Note: the PDK is modified. The flow below ran on IHP SG13G2 with a modified .lib file, in which the cells' delays, pin capacitances and power were randomly rescaled. The results are therefore not those of the original IHP SG13G2. The other PDK files (.lef, .gds, wire RC) are unchanged.

--- src/rtl/apb_pkg.sv ---
// Shared definitions for the APB master arbiter.
//   APB_* localparams : phase encodings used by the sequencer state.
//   apb_state_e       : sequencer state type.
package apb_pkg;

  localparam logic [1:0] APB_IDLE   = 2'd0;
  localparam logic [1:0] APB_SETUP  = 2'd1;
  localparam logic [1:0] APB_ACCESS = 2'd2;
  localparam logic [1:0] APB_RESP   = 2'd3;

  typedef enum logic [1:0] {
    IDLE   = APB_IDLE,
    SETUP  = APB_SETUP,
    ACCESS = APB_ACCESS,
    RESP   = APB_RESP
  } apb_state_e;

endpackage

--- src/rtl/rr_arbiter.sv ---
// Combinational round-robin arbiter.
//   req        : request vector, one bit per requester
//   last_grant : index of the most recently accepted requester
//   grant      : one-hot winner (all zero when nothing requests)
//   grant_idx  : binary index of the winner
//   any        : at least one request present
// The search starts one past last_grant and wraps, so the previous winner
// has the lowest priority.
module rr_arbiter #(
  parameter int N     = 2,
  parameter int IDX_W = (N > 1) ? $clog2(N) : 1
) (
  input  logic [N-1:0]     req,
  input  logic [IDX_W-1:0] last_grant,
  output logic [N-1:0]     grant,
  output logic [IDX_W-1:0] grant_idx,
  output logic             any
);

  logic [IDX_W-1:0] idx;

  always_comb begin
    grant     = '0;
    grant_idx = '0;
    any       = 1'b0;
    idx       = '0;
    for (int k = 1; k <= N; k++) begin
      idx = IDX_W'((int'(last_grant) + k) % N);
      if (!any && req[idx]) begin
        any        = 1'b1;
        grant[idx] = 1'b1;
        grant_idx  = idx;
      end
    end
  end

endmodule

--- src/rtl/apb_master_arbiter.sv ---
// APB master shared by NREQ local requesters. Requests are arbitrated
// round-robin, sequenced through the APB SETUP/ACCESS phases, and the result
// (read data, slave error or timeout) is returned to the winner.
//   clk, reset                          : clock, async active-low reset
//   req_valid/write/addr/wdata          : packed per-requester requests
//   req_ready                           : one-hot acceptance pulse
//   rsp_valid/rdata/err/timeout         : one-hot completion pulse + result
//   psel/penable/pwrite/paddr/pwdata    : APB master outputs
//   prdata/pready/pslverr               : APB slave returns
//
// state  | meaning
// IDLE   | bus idle, arbitrate and accept one request
// SETUP  | APB setup phase (psel=1, penable=0)
// ACCESS | APB access phase, waiting for pready or timeout
// RESP   | bus released, rsp_valid pulsed to the owner
module apb_master_arbiter
  import apb_pkg::*;
#(
  parameter int NREQ    = 2,
  parameter int DATA_W  = 8,
  parameter int ADDR_W  = 2,
  parameter int TIMEOUT = 15
) (
  input  logic                   clk,
  input  logic                   reset,
  input  logic [NREQ-1:0]        req_valid,
  input  logic [NREQ-1:0]        req_write,
  input  logic [NREQ*ADDR_W-1:0] req_addr,
  input  logic [NREQ*DATA_W-1:0] req_wdata,
  output logic [NREQ-1:0]        req_ready,
  output logic [NREQ-1:0]        rsp_valid,
  output logic [DATA_W-1:0]      rsp_rdata,
  output logic                   rsp_err,
  output logic                   rsp_timeout,
  output logic                   psel,
  output logic                   penable,
  output logic                   pwrite,
  output logic [ADDR_W-1:0]      paddr,
  output logic [DATA_W-1:0]      pwdata,
  input  logic [DATA_W-1:0]      prdata,
  input  logic                   pready,
  input  logic                   pslverr
);

  localparam int IDX_W = $clog2(NREQ);
  localparam int CNT_W = (TIMEOUT > 0) ? $clog2(TIMEOUT + 1) : 1;
  localparam logic [CNT_W-1:0] CNT_TC   = CNT_W'(TIMEOUT);
  localparam logic [IDX_W-1:0] LAST_RST = IDX_W'(NREQ - 1);

  apb_state_e       state_q, state_d;
  logic [IDX_W-1:0] last_grant_q, last_grant_d;
  logic [IDX_W-1:0] owner_q, owner_d;
  logic [CNT_W-1:0] cnt_q, cnt_d;

  logic [NREQ-1:0]   grant;
  logic [IDX_W-1:0]  grant_idx;
  logic              grant_any;

  logic              sel_write;
  logic [ADDR_W-1:0] sel_addr;
  logic [DATA_W-1:0] sel_wdata;
  logic [NREQ-1:0]   owner_vec;
  logic              timeout_hit;

  logic [NREQ-1:0]   req_ready_d, rsp_valid_d;
  logic [DATA_W-1:0] rsp_rdata_d, pwdata_d;
  logic [ADDR_W-1:0] paddr_d;
  logic              rsp_err_d, rsp_timeout_d, psel_d, penable_d, pwrite_d;

  rr_arbiter #(.N(NREQ), .IDX_W(IDX_W)) u_arb (
    .req        (req_valid),
    .last_grant (last_grant_q),
    .grant      (grant),
    .grant_idx  (grant_idx),
    .any        (grant_any)
  );

  // grant is one-hot, so OR-ing the masked fields selects the winner.
  always_comb begin
    sel_write = 1'b0;
    sel_addr  = '0;
    sel_wdata = '0;
    for (int i = 0; i < NREQ; i++) begin
      if (grant[i]) begin
        sel_write = sel_write | req_write[i];
        sel_addr  = sel_addr  | req_addr[i*ADDR_W +: ADDR_W];
        sel_wdata = sel_wdata | req_wdata[i*DATA_W +: DATA_W];
      end
    end
  end

  always_comb begin
    owner_vec = '0;
    for (int i = 0; i < NREQ; i++) begin
      owner_vec[i] = (owner_q == IDX_W'(i));
    end
  end

  // pready is checked first in ACCESS, so it wins over a coincident timeout.
  assign timeout_hit = (TIMEOUT > 0) && (cnt_q == CNT_TC);

  always_comb begin
    state_d       = state_q;
    last_grant_d  = last_grant_q;
    owner_d       = owner_q;
    cnt_d         = cnt_q;
    req_ready_d   = '0;
    rsp_valid_d   = '0;
    rsp_rdata_d   = rsp_rdata;
    rsp_err_d     = rsp_err;
    rsp_timeout_d = rsp_timeout;
    psel_d        = 1'b0;
    penable_d     = 1'b0;
    pwrite_d      = pwrite;
    paddr_d       = paddr;
    pwdata_d      = pwdata;

    case (state_q)
      IDLE: begin
        if (grant_any) begin
          state_d      = SETUP;
          last_grant_d = grant_idx;
          owner_d      = grant_idx;
          req_ready_d  = grant;
          psel_d       = 1'b1;
          pwrite_d     = sel_write;
          paddr_d      = sel_addr;
          pwdata_d     = sel_wdata;
        end
      end
      SETUP: begin
        state_d   = ACCESS;
        psel_d    = 1'b1;
        penable_d = 1'b1;
        cnt_d     = '0;
      end
      ACCESS: begin
        psel_d    = 1'b1;
        penable_d = 1'b1;
        if (pready) begin
          state_d       = RESP;
          psel_d        = 1'b0;
          penable_d     = 1'b0;
          rsp_valid_d   = owner_vec;
          rsp_rdata_d   = prdata;
          rsp_err_d     = pslverr;
          rsp_timeout_d = 1'b0;
        end else if (timeout_hit) begin
          state_d       = RESP;
          psel_d        = 1'b0;
          penable_d     = 1'b0;
          rsp_valid_d   = owner_vec;
          rsp_rdata_d   = '0;
          rsp_err_d     = 1'b1;
          rsp_timeout_d = 1'b1;
        end else begin
          cnt_d = cnt_q + CNT_W'(1);
        end
      end
      RESP: begin
        state_d = IDLE;
      end
      default: begin
        state_d = IDLE;
      end
    endcase
  end

  always_ff @(posedge clk or negedge reset) begin
    if (!reset) begin
      state_q      <= IDLE;
      last_grant_q <= LAST_RST;
      owner_q      <= '0;
      cnt_q        <= '0;
      req_ready    <= '0;
      rsp_valid    <= '0;
      rsp_rdata    <= '0;
      rsp_err      <= 1'b0;
      rsp_timeout  <= 1'b0;
      psel         <= 1'b0;
      penable      <= 1'b0;
      pwrite       <= 1'b0;
      paddr        <= '0;
      pwdata       <= '0;
    end else begin
      state_q      <= state_d;
      last_grant_q <= last_grant_d;
      owner_q      <= owner_d;
      cnt_q        <= cnt_d;
      req_ready    <= req_ready_d;
      rsp_valid    <= rsp_valid_d;
      rsp_rdata    <= rsp_rdata_d;
      rsp_err      <= rsp_err_d;
      rsp_timeout  <= rsp_timeout_d;
      psel         <= psel_d;
      penable      <= penable_d;
      pwrite       <= pwrite_d;
      paddr        <= paddr_d;
      pwdata       <= pwdata_d;
    end
  end

endmodule
--- config.mk ---
export PLATFORM = ihp-sg13g2
export DESIGN_NAME = apb_master_arbiter
export DESIGN_NICKNAME = d
export VERILOG_FILES = /design/src/rtl/apb_pkg.sv /design/src/rtl/rr_arbiter.sv /design/src/rtl/apb_master_arbiter.sv
export SDC_FILE = /design/constraint.sdc
export NUM_CORES = 1
export LEC_CHECK = 0
export ABC_AREA = 1
export BUFFER_PORTS_ARGS = -buffer_cell sg13g2_buf_2
export CORE_ASPECT_RATIO = 1.25
export CORE_MARGIN = 24
export CORE_UTILIZATION = 45
export CTS_CLUSTER_DIAMETER = 200
export DETAILED_ROUTE_END_ITERATION = 8
export GPL_TIMING_DRIVEN = 0
export LIB_FILES = /design/modified/sg13g2_stdcell_typ_1p20V_25C.lib
export PLACE_DENSITY = 0.85
export SYNTH_ARGS = -nofsm -noshare
export SYNTH_HDL_FRONTEND = slang
export SYNTH_SLANG_ARGS = --single-unit
--- constraint.sdc ---
create_clock -name clk -period 0.8 [get_ports clk]
set_input_delay 0.16 -clock clk [delete_from_list [all_inputs] [get_ports clk]]
set_output_delay 0.16 -clock clk [all_outputs]
set_load 0.02 [all_outputs]
--- ihp-sg13g2_excerpts/config.mk ---
# Some lines of ihp-sg13g2/config.mk
# The design's config.mk overrides what is set with ?=.
export DONT_USE_CELLS += \
sg13g2_lgcp_1 \
sg13g2_sighold \
sg13g2_slgcp_1 \
sg13g2_dfrbp_2
export CORE_MARGIN ?= 17.5
export PLACE_DENSITY ?= 0.65
export MIN_ROUTING_LAYER    ?= Metal2
export MAX_ROUTING_LAYER    ?= Metal5
--- ihp-sg13g2_excerpts/tech.lef ---
# Some lines of ihp-sg13g2/lef/sg13g2_tech.lef
LAYER Metal1
  TYPE ROUTING ;
  DIRECTION HORIZONTAL ;
  PITCH 0.42 ;
  WIDTH 0.16 ;
END Metal1
LAYER Metal2
  TYPE ROUTING ;
  DIRECTION VERTICAL ;
  PITCH 0.48 ;
  WIDTH 0.20 ;
END Metal2
LAYER Metal3
  TYPE ROUTING ;
  DIRECTION HORIZONTAL ;
  PITCH 0.42 ;
  WIDTH 0.20 ;
END Metal3
LAYER Metal4
  TYPE ROUTING ;
  DIRECTION VERTICAL ;
  PITCH 0.48 ;
  WIDTH 0.20 ;
END Metal4
LAYER Metal5
  TYPE ROUTING ;
  DIRECTION HORIZONTAL ;
  PITCH 0.42 ;
  WIDTH 0.20 ;
END Metal5
# Some lines of ihp-sg13g2/lef/sg13g2_stdcell.lef
SITE CoreSite
  CLASS CORE ;
  SIZE 0.48 BY 3.78 ;
END CoreSite
--- ihp-sg13g2_excerpts/setRC.tcl ---
# Some lines of ihp-sg13g2/setRC.tcl
# Resistance in kohm and capacitance in pF, per um of wire. Final timing uses extracted values instead.
set_layer_rc -layer Metal2 -resistance 2.53519E-03 -capacitance 1.69121E-04
set_layer_rc -layer Metal3 -resistance 1.54329E-03 -capacitance 1.82832E-04
set_layer_rc -layer Metal4 -resistance 6.31424E-04 -capacitance 1.66454E-04
set_layer_rc -layer Metal5 -resistance 6.84051E-04 -capacitance 8.57431E-05
set_wire_rc -signal -resistance 2.07259E-03 -capacitance 1.73072E-04
set_wire_rc -clock -resistance 2.48603E-03 -capacitance 1.44812E-04
--- ihp-sg13g2_excerpts/modified/cells.lib ---
/* modified .lib: these are not the original PDK's values */
/* Excerpt of the modified library that the flow read. It holds, for a selection of cell families,
   the type with the most instances after synthesis of the first run. It also covers part of the
   worst setup path after layout of the first run. Some of that path's arcs have their delay table,
   with only the index points near the path's slews and loads. The other tables are samples, cut to
   their first index points. Other cells, attributes and tables are omitted. */
/* /design/modified/sg13g2_stdcell_typ_1p20V_25C.lib (modified) */
library (sg13g2_stdcell_typ_1p20V_25C) {
  delay_model : table_lookup;
  capacitive_load_unit (1,pf);
  leakage_power_unit : "1pW";
  time_unit : "1ns";
  voltage_unit : "1V";
  nom_voltage : 1.2;
  power_lut_template (POWER_7x7ds1) {
    variable_1 : input_transition_time;
    variable_2 : total_output_net_capacitance;
  }
  lu_table_template (TIMING_DELAY_7x7ds1) {
    variable_1 : input_net_transition;
    variable_2 : total_output_net_capacitance;
  }
  power_lut_template (passive_POWER_7x1ds1) {
    variable_1 : input_transition_time;
  }
  cell (sg13g2_a21o_1) {
    area : 12.7008;
    cell_leakage_power : 139.3;
    pin (X) {
      direction : "output";
      function : "((A1*A2)+B1)";
      max_capacitance : 0.3;
      timing () {
        related_pin : "A1";
        timing_sense : positive_unate;
        timing_type : combinational;
        cell_rise (TIMING_DELAY_7x7ds1) {
          index_1 ("0.0186, 0.0966, 0.174");
          index_2 ("0.001, 0.0234, 0.039");
          values ( \
            "0.0856148, 0.160548, 0.207201", \
            "0.123642, 0.198707, 0.245338", \
            "0.150591, 0.226846, 0.273514" \
          );
        }
      }
    }
    pin (A1) {
      direction : "input";
      capacitance : 0.00209254;
    }
    pin (A2) {
      direction : "input";
      capacitance : 0.00216165;
    }
    pin (B1) {
      direction : "input";
      capacitance : 0.00202636;
    }
  }
  cell (sg13g2_buf_2) {
    area : 9.072;
    cell_leakage_power : 223.3;
    pin (X) {
      direction : "output";
      function : "A";
      max_capacitance : 0.6;
      timing () {
        related_pin : "A";
        timing_sense : positive_unate;
        timing_type : combinational;
        cell_fall (TIMING_DELAY_7x7ds1) {
          index_1 ("0.0186, 0.0966");
          index_2 ("0.001, 0.0468, 0.078");
          values ( \
            "0.0451753, 0.0907003, 0.116702", \
            "0.0720232, 0.11851, 0.144575" \
          );
        }
      }
    }
    pin (A) {
      direction : "input";
      capacitance : 0.0024621;
    }
  }
  cell (sg13g2_buf_4) {
    area : 14.5152;
    pin (X) {
      direction : "output";
      function : "A";
      max_capacitance : 1.2;
      timing () {
        related_pin : "A";
        timing_sense : positive_unate;
        timing_type : combinational;
        cell_fall (TIMING_DELAY_7x7ds1) {
          index_1 ("0.0186, 0.0966");
          index_2 ("0.001, 0.0936, 0.156");
          values ( \
            "0.046209, 0.093718, 0.119924", \
            "0.0738854, 0.122141, 0.148462" \
          );
        }
      }
    }
    pin (A) {
      direction : "input";
      capacitance : 0.00348002;
    }
  }
  cell (sg13g2_dfrbpq_1) {
    area : 48.9888;
    cell_leakage_power : 479.885;
    pin (Q) {
      direction : "output";
      function : "IQ";
      max_capacitance : 0.3;
    }
    pin (CLK) {
      direction : "input";
      capacitance : 0.00279738;
      internal_power () {
        rise_power (passive_POWER_7x1ds1) {
          index_1 ("0.0186, 0.0966");
          values ( \
            "0.0118201, 0.0114067" \
          );
        }
      }
    }
    pin (D) {
      direction : "input";
      capacitance : 0.00143382;
    }
    pin (RESET_B) {
      direction : "input";
      capacitance : 0.00513753;
    }
    ff (IQ,IQN) {
      clear : "RESET_B'";
      clocked_on : "CLK";
      next_state : "D";
    }
  }
  cell (sg13g2_dfrbpq_2) {
    area : 50.8032;
    pin (Q) {
      direction : "output";
      function : "IQ";
      max_capacitance : 0.6;
      timing () {
        related_pin : "CLK";
        timing_sense : non_unate;
        timing_type : rising_edge;
        cell_rise (TIMING_DELAY_7x7ds1) {
          index_1 ("0.0186, 0.0966, 0.174");
          index_2 ("0.001, 0.0468");
          values ( \
            "0.205999, 0.294271", \
            "0.252184, 0.340446", \
            "0.283779, 0.372021" \
          );
        }
      }
    }
    pin (CLK) {
      direction : "input";
      capacitance : 0.00280685;
    }
    pin (D) {
      direction : "input";
      capacitance : 0.00143751;
    }
    pin (RESET_B) {
      direction : "input";
      capacitance : 0.00518203;
    }
    ff (IQ,IQN) {
      clear : "RESET_B'";
      clocked_on : "CLK";
      next_state : "D";
    }
  }
  cell (sg13g2_inv_1) {
    area : 5.4432;
    cell_leakage_power : 95.7649;
    pin (Y) {
      direction : "output";
      function : "!(A)";
      max_capacitance : 0.3;
      timing () {
        related_pin : "A";
        timing_sense : negative_unate;
        timing_type : combinational;
        cell_rise (TIMING_DELAY_7x7ds1) {
          index_1 ("0.0186, 0.0966, 0.174");
          index_2 ("0.001, 0.0234");
          values ( \
            "0.0213873, 0.0882928", \
            "0.0414267, 0.132474", \
            "0.0514377, 0.167471" \
          );
        }
      }
      internal_power () {
        related_pin : "A";
        rise_power (POWER_7x7ds1) {
          index_1 ("0.0186, 0.0966, 0.174");
          index_2 ("0.001, 0.0234");
          values ( \
            "0.00112359, 0.00144487", \
            "0.00112326, 0.00126603", \
            "0.00125904, 0.00122481" \
          );
        }
      }
    }
    pin (A) {
      direction : "input";
      capacitance : 0.00243733;
    }
  }
  cell (sg13g2_nand2_1) {
    area : 7.2576;
    cell_leakage_power : 58.4968;
    pin (Y) {
      direction : "output";
      function : "!(A*B)";
      max_capacitance : 0.3;
    }
    pin (A) {
      direction : "input";
      capacitance : 0.00300137;
    }
    pin (B) {
      direction : "input";
      capacitance : 0.00309724;
    }
  }
  cell (sg13g2_nand2b_1) {
    area : 9.072;
    pin (Y) {
      direction : "output";
      function : "!(!A_N*B)";
      max_capacitance : 0.3;
      timing () {
        related_pin : "A_N";
        timing_sense : positive_unate;
        timing_type : combinational;
        cell_fall (TIMING_DELAY_7x7ds1) {
          index_1 ("0.0186, 0.0966");
          index_2 ("0.001, 0.0234");
          values ( \
            "0.0751804, 0.190423", \
            "0.11383, 0.229784" \
          );
        }
      }
    }
    pin (A_N) {
      direction : "input";
      capacitance : 0.00233187;
    }
    pin (B) {
      direction : "input";
      capacitance : 0.00314638;
    }
  }
  cell (sg13g2_nor2_1) {
    area : 7.2576;
    cell_leakage_power : 89.5574;
    pin (Y) {
      direction : "output";
      function : "!(A+B)";
      max_capacitance : 0.3;
      timing () {
        related_pin : "A";
        timing_sense : negative_unate;
        timing_type : combinational;
        cell_rise (TIMING_DELAY_7x7ds1) {
          index_1 ("0.0186, 0.0966");
          index_2 ("0.001, 0.0234");
          values ( \
            "0.0444648, 0.183292", \
            "0.0695472, 0.216282" \
          );
        }
      }
    }
    pin (A) {
      direction : "input";
      capacitance : 0.00310149;
    }
    pin (B) {
      direction : "input";
      capacitance : 0.00297744;
    }
  }
  cell (sg13g2_o21ai_1) {
    area : 9.072;
    cell_leakage_power : 91.1808;
    pin (Y) {
      direction : "output";
      function : "!((A1+A2)*B1)";
      max_capacitance : 0.3;
      timing () {
        related_pin : "A2";
        timing_sense : negative_unate;
        timing_type : combinational;
        cell_rise (TIMING_DELAY_7x7ds1) {
          index_1 ("0.0186, 0.0966");
          index_2 ("0.001, 0.0234");
          values ( \
            "0.0444477, 0.164437", \
            "0.066802, 0.191514" \
          );
        }
      }
      internal_power () {
        related_pin : "B1";
        rise_power (POWER_7x7ds1) {
          index_1 ("0.0186, 0.0966");
          index_2 ("0.001, 0.0234, 0.039");
          values ( \
            "0.00148448, 0.00193465, 0.00192797", \
            "0.00135005, 0.00172776, 0.00176192" \
          );
        }
      }
    }
    pin (A1) {
      direction : "input";
      capacitance : 0.00262981;
    }
    pin (A2) {
      direction : "input";
      capacitance : 0.00260567;
    }
    pin (B1) {
      direction : "input";
      capacitance : 0.00250351;
    }
  }
}
The following results are with the modified .lib, not the original.
# Yosys cells after proc, flatten, opt, wreduce, memory -nomap -nowiden
# Index checks and enable logic that the tools add are counted.
[totals]
input_bits = 36
output_inout_bits = 27
register_bits = 35
[classes]
n_mux = 42
magnitude_cmp = 4
reduce_logical = 11
add_sub_neg = 3
n_bitwise = 5
n_eq_ne = 8
[ops]
columns = ["op", "count"]
rows = [
  ["$mux 8", 4],
  ["$mux 2", 12],
  ["$mux 1", 18],
  ["$mux 4", 2],
  ["$or 8x8->8", 1],
  ["$pmux 2 s4", 1],
  ["$pmux 4 s2", 1],
  ["$ne 2x2->1 const B", 3],
  ["$reduce_and 2->1", 3],
  ["$add 4x1->4 const B", 1],
  ["$eq 2x2->1 const B", 2],
  ["$eq 4x4->1 const B", 1],
  ["$lt 1x2->1 const B", 2],
  ["$or 2x2->2", 2],
  ["$reduce_bool 2->1", 2],
  ["$logic_and 1x1->1", 3],
  ["$ne 3x3->1 const B", 1],
  ["$pmux 1 s3", 1],
  ["$reduce_and 3->1", 1],
  ["$add 1x1->1 const B", 2],
  ["$demux 1 s1", 2],
  ["$eq 2x1->1 const B", 1],
  ["$ge 1x1->1 const B", 2],
  ["$logic_not 2->1", 1],
  ["other kinds (4)", 4],
]

# Logic depth before layout (Yosys ltp)
# Gate-level depths: netlist of the first run.
[depth]
word_depth = 11
ltp_mapped = 7
depth_no_buf = 6

# Modules after synthesis
# Synthesis of the first run repeated with hierarchy kept, for this count alone.
[hier_totals]
cells_unflattened = 168
area_unflattened_um2 = 2804.9
[by_module_without_submodules]
columns = ["module", "n_inst", "cells_per_inst", "area_each_um2"]
rows = [
  ["apb_master_arbiter", 1, 160, 2730.6],
  ["rr_arbiter", 1, 8, 74.4],
]

# Worst setup path before layout of the first run
# Ideal clock, no wire load.
[synth_path]
kind = "register to register"
start = "reg state_q[1]"
end = "reg rsp_rdata[0]"
n_path_buf = 0
setup_slack_ns = 0.020
stages_incl_launch_ff = 7
t_arrival_ns = 0.629
cell_sequence = "dfrbpq_1 inv_4 nor2_2 inv_2 nor2_2 nand2_1 o21ai_1"
[synth_via]
elab_chain_cells = 2
[synth_rtl]
columns = ["element", "line", "text"]
rows = [
  ["start: declaration", "apb_master_arbiter.sv:50", "apb_state_e state_q, state_d;"],
  ["start signal: assignment", "apb_master_arbiter.sv:186", "state_q <= state_d;"],
  ["$eq 2x2->1", "apb_master_arbiter.sv:118", "case (state_q)"],
  ["$reduce_and 2->1 (no line)", "-", ""],
  ["end signal: assignment", "apb_master_arbiter.sv:192", "rsp_rdata <= rsp_rdata_d;"],
  ["end: declaration", "apb_master_arbiter.sv:32", "output logic [DATA_W-1:0] rsp_rdata,"],
]
# No other way between the ends.
# A chain may end at the register's enable or synchronous reset.

# Worst setup path in the final report of the first run
[layout_path]
start = "reg cnt_q[0]"
end = "reg psel"
[layout_via]
elab_chain_cells = 4
[layout_rtl]
columns = ["element", "line", "text"]
rows = [
  ["start: declaration", "apb_master_arbiter.sv:53", "logic [CNT_W-1:0] cnt_q, cnt_d;"],
  ["start signal: assignment", "apb_master_arbiter.sv:189", "cnt_q <= cnt_d;"],
  ["$eq 4x4->1", "apb_master_arbiter.sv:100", "assign timeout_hit = (TIMEOUT > 0) && (cnt_q == CNT_TC);"],
  ["$mux 1", "apb_master_arbiter.sv:148", "end else if (timeout_hit) begin"],
  ["$mux 1", "apb_master_arbiter.sv:140", "if (pready) begin"],
  ["$pmux 1 s3", "apb_master_arbiter.sv:118", ""],
  ["via psel_d", "apb_master_arbiter.sv:68", "logic rsp_err_d, rsp_timeout_d, psel_d, penable_d, pwrite_d;"],
  ["end signal: assignment", "apb_master_arbiter.sv:195", "psel <= psel_d;"],
  ["end: declaration", "apb_master_arbiter.sv:35", "output logic psel,"],
]
# The timed path passes the listed nets, and every way through them passes these cells.

# Cells and area after synthesis of the first run, for the excerpt's cell types
[synth_cell_usage]
columns = ["lib_cell", "count", "total_area_um2"]
rows = [
  ["o21ai_1", 44, 399.2],
  ["inv_1", 41, 223.2],
  ["dfrbpq_1", 35, 1714.6],
  ["nand2_1", 14, 101.6],
  ["nand2b_1", 12, 108.9],
  ["nor2_1", 7, 50.8],
  ["buf_2", 3, 27.2],
  ["buf_4", 2, 29.0],
  ["a21o_1", 2, 25.4],
  ["other types (8)", 25, 224.9],
  ["total", 185, 2904.8],
]

# Worst setup path after layout of the first run, arc by arc
# With extracted wires. A load is pins plus wire; the timer also models wire resistance, so a delay can differ from the table's value at that load.
[layout_path_start]
kind = "register to register"
launch_clock_arrival_ns = 0.1527
[layout_arcs]
columns = ["lib_cell", "arc", "edges", "wire_delay_in_ns", "input_slew_ns", "load_pF", "arc_delay_ns"]
rows = [
  ["dfrbpq_2", "CLK->Q", "rise->rise", 0.0000, 0.0285, 0.0128, 0.2345],
  ["nand3_1", "A->Y", "rise->fall", 0.0002, 0.0487, 0.0046, 0.0916],
  ["buf_2", "A->X", "fall->fall", 0.0000, 0.0782, 0.0147, 0.0794],
  ["o21ai_1", "A2->Y", "fall->rise", 0.0003, 0.0267, 0.0106, 0.0982],
  ["o21ai_1", "A2->Y", "rise->fall", 0.0001, 0.1030, 0.0045, 0.0611],
  ["buf_4", "A->X", "fall->fall", 0.0000, 0.0348, 0.0213, 0.0623],
  ["nand2b_1", "A_N->Y", "fall->fall", 0.0002, 0.0226, 0.0018, 0.0813],
]
[layout_path_end]
t_arrival_ns = 0.8620
required_ns = 0.8116
setup_slack_ns = -0.0504

The following results are with the modified .lib, not the original.
==> results.json, run 1 <==
{
  "run_status": "complete, but fails checks",
  "violations": "negative setup slack",
  "setup_viol": 19,
  "gr-total-overflow": 0,
  "rsz0062_at_grt": "yes",
  "drtIter0Drc": 127,
  "dieArea_sq_mm": 0.0165,
  "r2r_start": "cnt_q[0]$_DFFE_PN0P_",
  "maxSlewViolCount": 0,
  "tightest_slew_ns": 0.177,
  "synth_area_sq_mm": 0.00290,
  "hold_viol": 0,
  "place_inst": 260,
  "port_buffers": 62,
  "min-delay-start": "prdata[0]",
  "cts_tree": "built",
  "peakVddDrop_mv": 11.6,
  "cp.arrival_ns": 0.86,
  "synthMostInstantiatedCell": "o21ai_1",
  "final_cells": 293,
  "io_pins": 63,
  "synth-seq-cells": 35,
  "rows": 23,
  "max_freq_ghz": 1.18,
  "min_delay_path_depth": 3,
  "tns_ns": -0.382,
  "final_core_utilization": 0.670,
  "p_total_mw": 7.10,
  "drtPass1Iterations": 4,
  "cts.clk_slew.worst_paths_ns": 0.03,
  "syn-num-nets": 221,
  "dpl.hpwl_um": 5210,
  "hold-path-endpoint": "rsp_rdata[0]$_DFFE_PN0P_",
  "n_antenna_cell": 0,
  "area_growth_pct": 43.3,
  "synthDistinctLibCells": 17,
  "worst_slack_ns": -0.0504,
  "maxCapViolCount": 0,
  "clock_tree.buffer_depth": 2,
  "crit_path_start": "cnt_q[0]$_DFFE_PN0P_",
  "grt_use_total": 0.0587,
  "powerDensity_mw_per_mm2": 1710,
  "drv_fanout": 0,
  "synth.top_cells.by_area": "dfrbpq_1 59%, o21ai_1 14%, inv_1 7.7%, nand2b_1 3.7%, nand3_1 3.7%",
  "die_y_um": 138,
  "dr_total_vias": 1498,
  "drt_wl_total_um": 6810,
  "pre_cts_ws_ns": -0.255,
  "finalInstanceArea_sq_mm": 0.00416,
  "grt.busiest_layer": "Metal2",
  "start_kind": "flop",
  "worst_hold_path_type": "in -> reg",
  "synth_common_cells": "44 x o21ai_1, 41 x inv_1, 35 x dfrbpq_1",
  "use_metal4": 0,
  "worst-endpoint-required_ns": 0.81,
  "grt_pass1_wl_um": 10400,
  "htreeDepth": 3,
  "start_util": 0.467,
  "syn_inst": 185,
  "drcViolationCount": 0,
  "maxSlewHeadroom": 0.930,
  "grt_max_degree": 9,
  "gp_congestion": 0.534,
  "yosys.area.top_type": "dfrbpq_1",
  "use_metal3": 0.0915,
  "routedWlPerCell_um": 23.2,
  "cts_root_buffer": "buf_4",
  "nWellTaps": 0,
  "grt_pass1_vias": 1541,
  "clk_latency_ns": 0.15,
  "grt_antenna_before_repair": 0,
  "cts_inserted_buffers": 9,
  "worst-setup-path-type": "reg -> reg",
  "yosys_warnings": 1,
  "avgSynthCellArea_sq_um": 15.7,
  "drive_above_1_share": 0.386,
  "rrSetupSlack_ns": -0.05,
  "reg2reg_depth": 6,
  "whs_ns": 0.154,
  "leakage_nw": 172,
  "clock_sinks": 35,
  "finalCritPeriodShare": 1.06,
  "synth.top_cell.area_share": 0.590,
  "r2r_end": "psel$_DFF_PN0_",
  "grtUsagemetal2": 0.149,
  "drt.antenna.violating_nets": 0,
  "core_sq_mm": 0.00622,
  "die_w_um": 120,
  "period_needed_ns": 0.850,
  "dpl_cell_area_sq_mm": 0.00356,
  "layout.nets": 326,
  "crit_path_end_kind": "flop",
  "path_max_fanout": 6,
  "clock_skew_ns": 0.00278,
  "vias_per_cell": 5.11,
  "synth_seq_area_share": 0.590,
  "cts_hold_repair.buffers": 0,
  "synthFlopType": "dfrbpq_1"
}
-- how the worst max path moves through the flow --
stage / slack, ns / cells after the start / end
after floorplan: 0.02 / 6 / rsp_rdata[0]$_DFFE_PN0P_
after global placement: -0.09 / 6 / rsp_rdata[3]$_DFFE_PN0P_
after detailed placement: -0.26 / 9 / pwdata[7]$_DFFE_PN0P_
after CTS: -0.03 / 6 / psel$_DFF_PN0_
after global routing: -0.11 / 6 / psel$_DFF_PN0_
final: -0.05 / 6 / psel$_DFF_PN0_
-- cell type report --
cell class | instances | area (sq um)
flip-flops and latches | 35 | 1720
plain buffers | 7 | 143
repair buffers | 95 | 969
clock buffers | 14 | 176
multi-input cells | 98 | 900
fillers | 310 | 2050
inverters | 44 | 252
-- kinds of logic after synthesis --
group / Yosys count / share of synthesized area
AND/OR/NAND/NOR: 50 / 0.144
flip-flops: 35 / 0.590
buffers and inverters: 52 / 0.112
AO/OA/AOI/OAI: 48 / 0.153
-- per-layer routing --
layer | vias up | routed length (um)
Metal5 | - | 0
Metal4 | 0 | 65
Metal3 | 23 | 2960
Metal2 | 657 | 3790
Metal1 | 818 | -
-- flip-flops by register name, summed over array words and instances (netlist names) --
register,count
pwdata,8
rsp_rdata,8
cnt_q,4
paddr,2
req_ready,2
rsp_valid,2
state_q,2
last_grant_q,1
owner_q,1
penable,1
psel,1
pwrite,1
rsp_err,1
rsp_timeout,1
-- critical path, stage by stage (launching register included) --
cell,delay (ns)
dfrbpq_2,0.23
nand3_1,0.09
buf_2,0.08
o21ai_1,0.10
o21ai_1,0.06
buf_4,0.06
nand2b_1,0.08
-- cells in the final DEF, fill, tap and decap left out, types with 2 or more instances in the layout --
master,synthesis,final
buf_2,3,73
o21ai_1,44,44
inv_1,41,41
dfrbpq_1,35,30
buf_1,3,23
nand3_1,12,12
nand2b_1,12,12
buf_4,2,11
nand2_2,0,8
nor2_1,7,6
nand2_1,14,6
dfrbpq_2,0,5
buf_8,0,5
buf_16,0,4
nor2_2,2,3
inv_4,1,2
nor2b_1,3,2
a21o_1,2,2
-- power breakdown --
part           switching (mW)  internal, mW
clock                   0.396         0.372
combinational            1.34          1.10
sequential              0.213          3.68
total                    1.95          5.15
-- repair_timing --
action	4_1_cts	5_1_grt
setup buffers	18	3
pin swaps	11	7
gates resized for setup	40	4
endpoints found under the setup margin	32	32
Note: power is estimated with default switching activity, not from simulation.
==> run 2, diff against run 1 <==
--- a/config.mk
+++ b/config.mk
@@ -9,12 +9,12 @@
 export BUFFER_PORTS_ARGS = -buffer_cell sg13g2_buf_2
 export CORE_ASPECT_RATIO = 1.25
 export CORE_MARGIN = 24
-export CORE_UTILIZATION = 45
+export CORE_UTILIZATION = 54
 export CTS_CLUSTER_DIAMETER = 200
 export DETAILED_ROUTE_END_ITERATION = 8
 export GPL_TIMING_DRIVEN = 0
 export LIB_FILES = /design/modified/sg13g2_stdcell_typ_1p20V_25C.lib
-export PLACE_DENSITY = 0.85
+export PLACE_DENSITY = 0.95
 export SYNTH_ARGS = -nofsm -noshare
 export SYNTH_HDL_FRONTEND = slang
 export SYNTH_SLANG_ARGS = --single-unit
==> constraint.sdc (replaced) <==
create_clock -name clk -period 1 [get_ports clk]
set_input_delay 0.2 -clock clk [delete_from_list [all_inputs] [get_ports clk]]
set_output_delay 0.2 -clock clk [all_outputs]
set_load 0.02 [all_outputs]
The following results are with the modified .lib, not the original.
==> results.json, run 2 (synthesis gave the netlist of run 1 again) <==
{
  "drive_above_1_share": 0.344,
  "worst-setup-path-type": "reg -> reg",
  "cp_slowest_cell": "dfrbpq_2",
  "grt_antenna_before_repair": 0,
  "route.metal3.wl_um": 2920,
  "htreeDepth": 3,
  "max_freq_ghz": 1.07,
  "drtPass1Iterations": 4,
  "rsz0062_at_grt": "no",
  "pre_cts_ws_ns": -0.0521,
  "min-delay-start": "prdata[7]",
  "cp.arrival_ns": 0.95,
  "leakage_nw": 116,
  "cts.clk_slew.worst_paths_ns": 0.03,
  "vias_per_cell": 5.39,
  "clk_latency_ns": 0.15,
  "timing.critical_path.buf_inv": 5,
  "start_kind": "flop",
  "die_y_um": 130,
  "dr_total_vias": 1487,
  "port_buffers": 62,
  "path_max_fanout": 8,
  "grt_max_degree": 9,
  "drt_wl_total_um": 6630,
  "start_util": 0.561,
  "peakVddDrop_mv": 22.3,
  "gr-total-overflow": 0,
  "cts_tree": "built",
  "nWellTaps": 0,
  "cpMostUsedCell": "buf_2",
  "cts_hold_repair.buffers": 0,
  "core_sq_mm": 0.00518,
  "area_growth_pct": 29.8,
  "place_inst": 260,
  "final_cell_mix": "74 x buf_2, 44 x o21ai_1, 41 x inv_1",
  "maxCapViolCount": 0,
  "fill_cells": 256,
  "wirelength_metal2_um": 3500,
  "crit_path_end_kind": "flop",
  "multi_input_area_sq_um": 867,
  "drv_fanout": 0,
  "maxSlewViolCount": 0,
  "rows": 21,
  "grt_pass1_vias": 1487,
  "worst-endpoint-required_ns": 1.01,
  "reg_top3": "pwdata: 8 flops, rsp_rdata: 8 flops, cnt_q: 4 flops",
  "clock_sinks": 35,
  "n_antenna_cell": 0,
  "period_needed_ns": 0.936,
  "drtIter0Drc": 71,
  "tns_ns": 0,
  "hold_viol": 0,
  "dieArea_sq_mm": 0.0148,
  "drcViolationCount": 0,
  "io_pins": 63,
  "r2r_start": "state_q[1]$_DFFE_PN0P_",
  "wl_metal4_um": 213,
  "cts_inserted_buffers": 9,
  "maxSlewHeadroom": 0.929,
  "die_w_um": 114,
  "worst_hold_path_type": "in -> reg",
  "clock_skew_ns": 0.00291,
  "rrSetupSlack_ns": 0.06,
  "worst_slack_ns": 0.0642,
  "r2r_end": "pwrite$_DFFE_PN0P_",
  "dpl.hpwl_um": 5450,
  "powerDensity_mw_per_mm2": 1400,
  "cts_root_buffer": "buf_4",
  "gp_congestion": 0.528,
  "slowest_delay_ns": 0.24,
  "layout.nets": 309,
  "final_cells": 276,
  "run_status": "complete, no violations",
  "reg2reg_depth": 9,
  "critPathTopFamily": "buffers and inverters",
  "routedWlPerCell_um": 24.0,
  "drt.antenna.violating_nets": 0,
  "tightest_slew_ns": 0.179,
  "min_delay_path_depth": 3,
  "grt_pass1_wl_um": 9740,
  "mostFrequentLayoutCell": "buf_2",
  "regArea_sq_mm": 0.00172,
  "setup_viol": 0,
  "clock_tree.buffer_depth": 2,
  "hold-path-endpoint": "rsp_rdata[7]$_DFFE_PN0P_",
  "finalCritPeriodShare": 0.936,
  "crit_chain": "nor2_2, o21ai_1, buf_2, buf_2, buf_2, buf_2, nand2b_1, o21ai_1, inv_1",
  "grt_use_total": 0.0613
}
## run 2: layer usage
layer   up-vias  global-route usage  part of all wire
Metal1      783                   -                 -
Metal2      662               0.152              0.53
Metal3       42              0.0980              0.44
Metal4        0                   0             0.032
Metal5        -                   0                 0
## run 2: what timing repair did
item	in CTS	in global routing
pin swaps	0	2
resized for setup	3	6
setup buffers	0	2
setup endpoints to repair	9	13
## run 2: metrics by stage
stage          hold slack, ns  power [mW]  instance area (sq um)   util
2_1_floorplan           0.290        4.03                   2900      -
3_3_place_gp            0.316        4.54                   3470  0.669
3_5_place_dp            0.319        4.66                   3560  0.687
4_1_cts                 0.197        5.30                   3740  0.723
5_1_grt                 0.192        5.58                   3770  0.728
6_report                0.204        5.29                   3770  0.728
## run 2: how the worst max path moves through the flow
stage | startpoint | endpoint | slack [ns] | cells after the start
global placement | state_q[1]$_DFFE_PN0P_ | rsp_rdata[4]$_DFFE_PN0P_ | 0.12 | 6
CTS | state_q[1]$_DFFE_PN0P_ | rsp_rdata[0]$_DFFE_PN0P_ | 0.03 | 7
detailed placement | state_q[1]$_DFFE_PN0P_ | pwrite$_DFFE_PN0P_ | -0.05 | 9
finish | state_q[1]$_DFFE_PN0P_ | pwrite$_DFFE_PN0P_ | 0.06 | 9
global route | state_q[1]$_DFFE_PN0P_ | pwrite$_DFFE_PN0P_ | 0.0009 | 9
floorplan | state_q[1]$_DFFE_PN0P_ | rsp_rdata[0]$_DFFE_PN0P_ | 0.22 | 6
## run 2: power by group
group	internal, mW	total, mW	switching [mW]
Sequential	2.94	3.13	0.187
Clock	0.298	0.614	0.316
Combinational	0.579	1.55	0.973
## run 2: area by class of cell
cell class / count / share of cell area
inverters: 44 / 0.0659
multi-input cells: 98 / 0.230
clock buffers: 14 / 0.0467
flip-flops and latches: 35 / 0.457
repair buffers: 77 / 0.180
plain buffers: 8 / 0.0207
## run 2: worst min-delay path: stages
cell	delay (ns)
buf_2	0.04
nand2_1	0.04
o21ai_1	0.03
==> run 3, diff against run 2 <==
--- a/config.mk
+++ b/config.mk
@@ -15,6 +15,7 @@
 export GPL_TIMING_DRIVEN = 0
 export LIB_FILES = /design/modified/sg13g2_stdcell_typ_1p20V_25C.lib
 export PLACE_DENSITY = 0.95
+export REMOVE_ABC_BUFFERS = 1
 export SYNTH_ARGS = -nofsm -noshare
 export SYNTH_HDL_FRONTEND = slang
 export SYNTH_SLANG_ARGS = --single-unit
The following results are with the modified .lib, not the original.
==> results.json, run 3 (synthesis gave the netlist of run 1 again) <==
{
  "start_kind": "input pin",
  "clk_latency_ns": 0.15,
  "vias_per_cell": 5.30,
  "place_inst": 255,
  "grt_pass1_vias": 1400,
  "final_core_utilization": 0.716,
  "nWellTaps": 0,
  "die_w_um": 114,
  "gp_congestion": 0.523,
  "final_cell_mix": "71 x buf_2, 44 x o21ai_1, 41 x inv_1",
  "grt_max_degree": 9,
  "n_antenna_cell": 0,
  "maxSlewViolCount": 0,
  "drt.antenna.violating_nets": 0,
  "cts_inserted_buffers": 9,
  "die_y_um": 130,
  "mostFrequentLayoutCell": "buf_2",
  "dr_total_vias": 1442,
  "rows": 21,
  "cts.clk_slew.worst_paths_ns": 0.03,
  "rsz0062_at_grt": "no",
  "dieArea_sq_mm": 0.0148,
  "port_buffers": 62,
  "drtIter0Drc": 121,
  "cts_root_buffer": "buf_4",
  "maxSlewHeadroom": 0.920,
  "crit_path_start": "req_valid[0]",
  "drtPass1Iterations": 4,
  "gr-total-overflow": 0,
  "max_freq_ghz": 1.06,
  "worst-setup-path-type": "in -> reg",
  "worst_hold_path_type": "in -> reg",
  "worst-endpoint-required_ns": 1.01,
  "grt_use_total": 0.0608,
  "finalCritPeriodShare": 0.943,
  "tightest_slew_ns": 0.201,
  "dpl.hpwl_um": 5020,
  "rrSetupSlack_ns": 0.07,
  "clock_skew_ns": 0.00399,
  "min-delay-start": "prdata[3]",
  "p_total_mw": 5.26,
  "core_sq_mm": 0.00518,
  "finalInstanceArea_sq_mm": 0.00371,
  "period_needed_ns": 0.943,
  "crit_path_end_kind": "flop",
  "layout.nets": 305,
  "final_cells": 272,
  "area_growth_pct": 27.7,
  "reg_top3": "pwdata: 8 flops, rsp_rdata: 8 flops, cnt_q: 4 flops",
  "io_pins": 63,
  "r2r_start": "cnt_q[0]$_DFFE_PN0P_",
  "grt_pass1_wl_um": 9620,
  "routedWlPerCell_um": 24.1,
  "drcViolationCount": 0,
  "run_status": "complete, no violations",
  "fill_cells": 235,
  "maxCapViolCount": 0,
  "hold_viol": 0,
  "setup_viol": 0,
  "grt_antenna_before_repair": 0,
  "htreeDepth": 3,
  "leakage_nw": 125,
  "cts_tree": "built",
  "drive_above_1_share": 0.313,
  "path_max_fanout": 8,
  "peakVddDrop_mv": 7.05,
  "drv_fanout": 0,
  "clock_sinks": 35,
  "start_util": 0.561,
  "cp.arrival_ns": 0.96,
  "powerDensity_mw_per_mm2": 1420,
  "dpl_cell_area_sq_mm": 0.00351,
  "clock_tree.buffer_depth": 2,
  "drt_wl_total_um": 6550
}
run 3: cell types whose count changed in the layout (fill, tap and decap cells not counted):
cell      change
dfrbpq_1      +4
dfrbpq_2      -4
nor2_1        +1
nor2_2        -1
buf_1         +1
buf_4         -2
buf_2         -3
run 3: path summary, 6_finish.rpt:
check	to	cells after the start
max	pwdata[3]$_DFFE_PN0P_	9
min	rsp_rdata[3]$_DFFE_PN0P_	3
max reg2reg	psel$_DFF_PN0_	4
min reg2reg	rsp_valid[0]$_DFF_PN0_	1
max in group asynchronous	psel$_DFF_PN0_	3
min in group asynchronous	rsp_valid[1]$_DFF_PN0_	2
run 3: final cells by class:
cell class / count / area, sq um / area share
clock buffer: 14 / 176 / 0.0474
inverter: 44 / 249 / 0.0670
multi-input combinational: 98 / 864 / 0.233
sequential: 35 / 1710 / 0.462
timing repair buffer: 81 / 708 / 0.191
run 3: power breakdown:
part	total (mW)	switching, mW	internal, mW
registers	3.10	0.177	2.92
logic	1.52	0.976	0.544
clock network	0.640	0.341	0.298
total	5.26	1.49	3.76
run 3: metrics by stage:
stage / TNS (ns) / setup WS [ns] / hold slack (ns)
finish: 0 / 0.0570 / 0.194
global route: 0 / 0.0144 / 0.189
CTS: 0 / 0.0189 / 0.188
detailed placement: -1.35 / -0.163 / 0.318
global placement: -5.98 / -0.398 / 0.310
floorplan: -0.546 / -0.0523 / 0.293
run 3: repair_timing:
item / in CTS / in global routing
resized for setup: 1 / 3
hold buffers: 0 / 0
pin swaps: 0 / 2
setup buffers: 0 / 3
endpoints found under the hold margin: 0 / 0
endpoints found under the setup margin: 3 / 16
run 3: critical path: stages:
cell and delay (ns):
buf_2 0.04, buf_1 0.10, buf_2 0.10, o21ai_1 0.11, buf_2 0.11, buf_1 0.12, nand2b_1 0.09, o21ai_1 0.04
inv_1 0.04
run 3: per-layer routing:
layer	vias to the layer above	global-route usage	routed length (um)	part of all wire
Metal4	0	0	132	0.020
Metal5	-	0	0	0
Metal3	35	0.0911	2940	0.45
Metal1	771	-	-	-
Metal2	636	0.159	3480	0.53
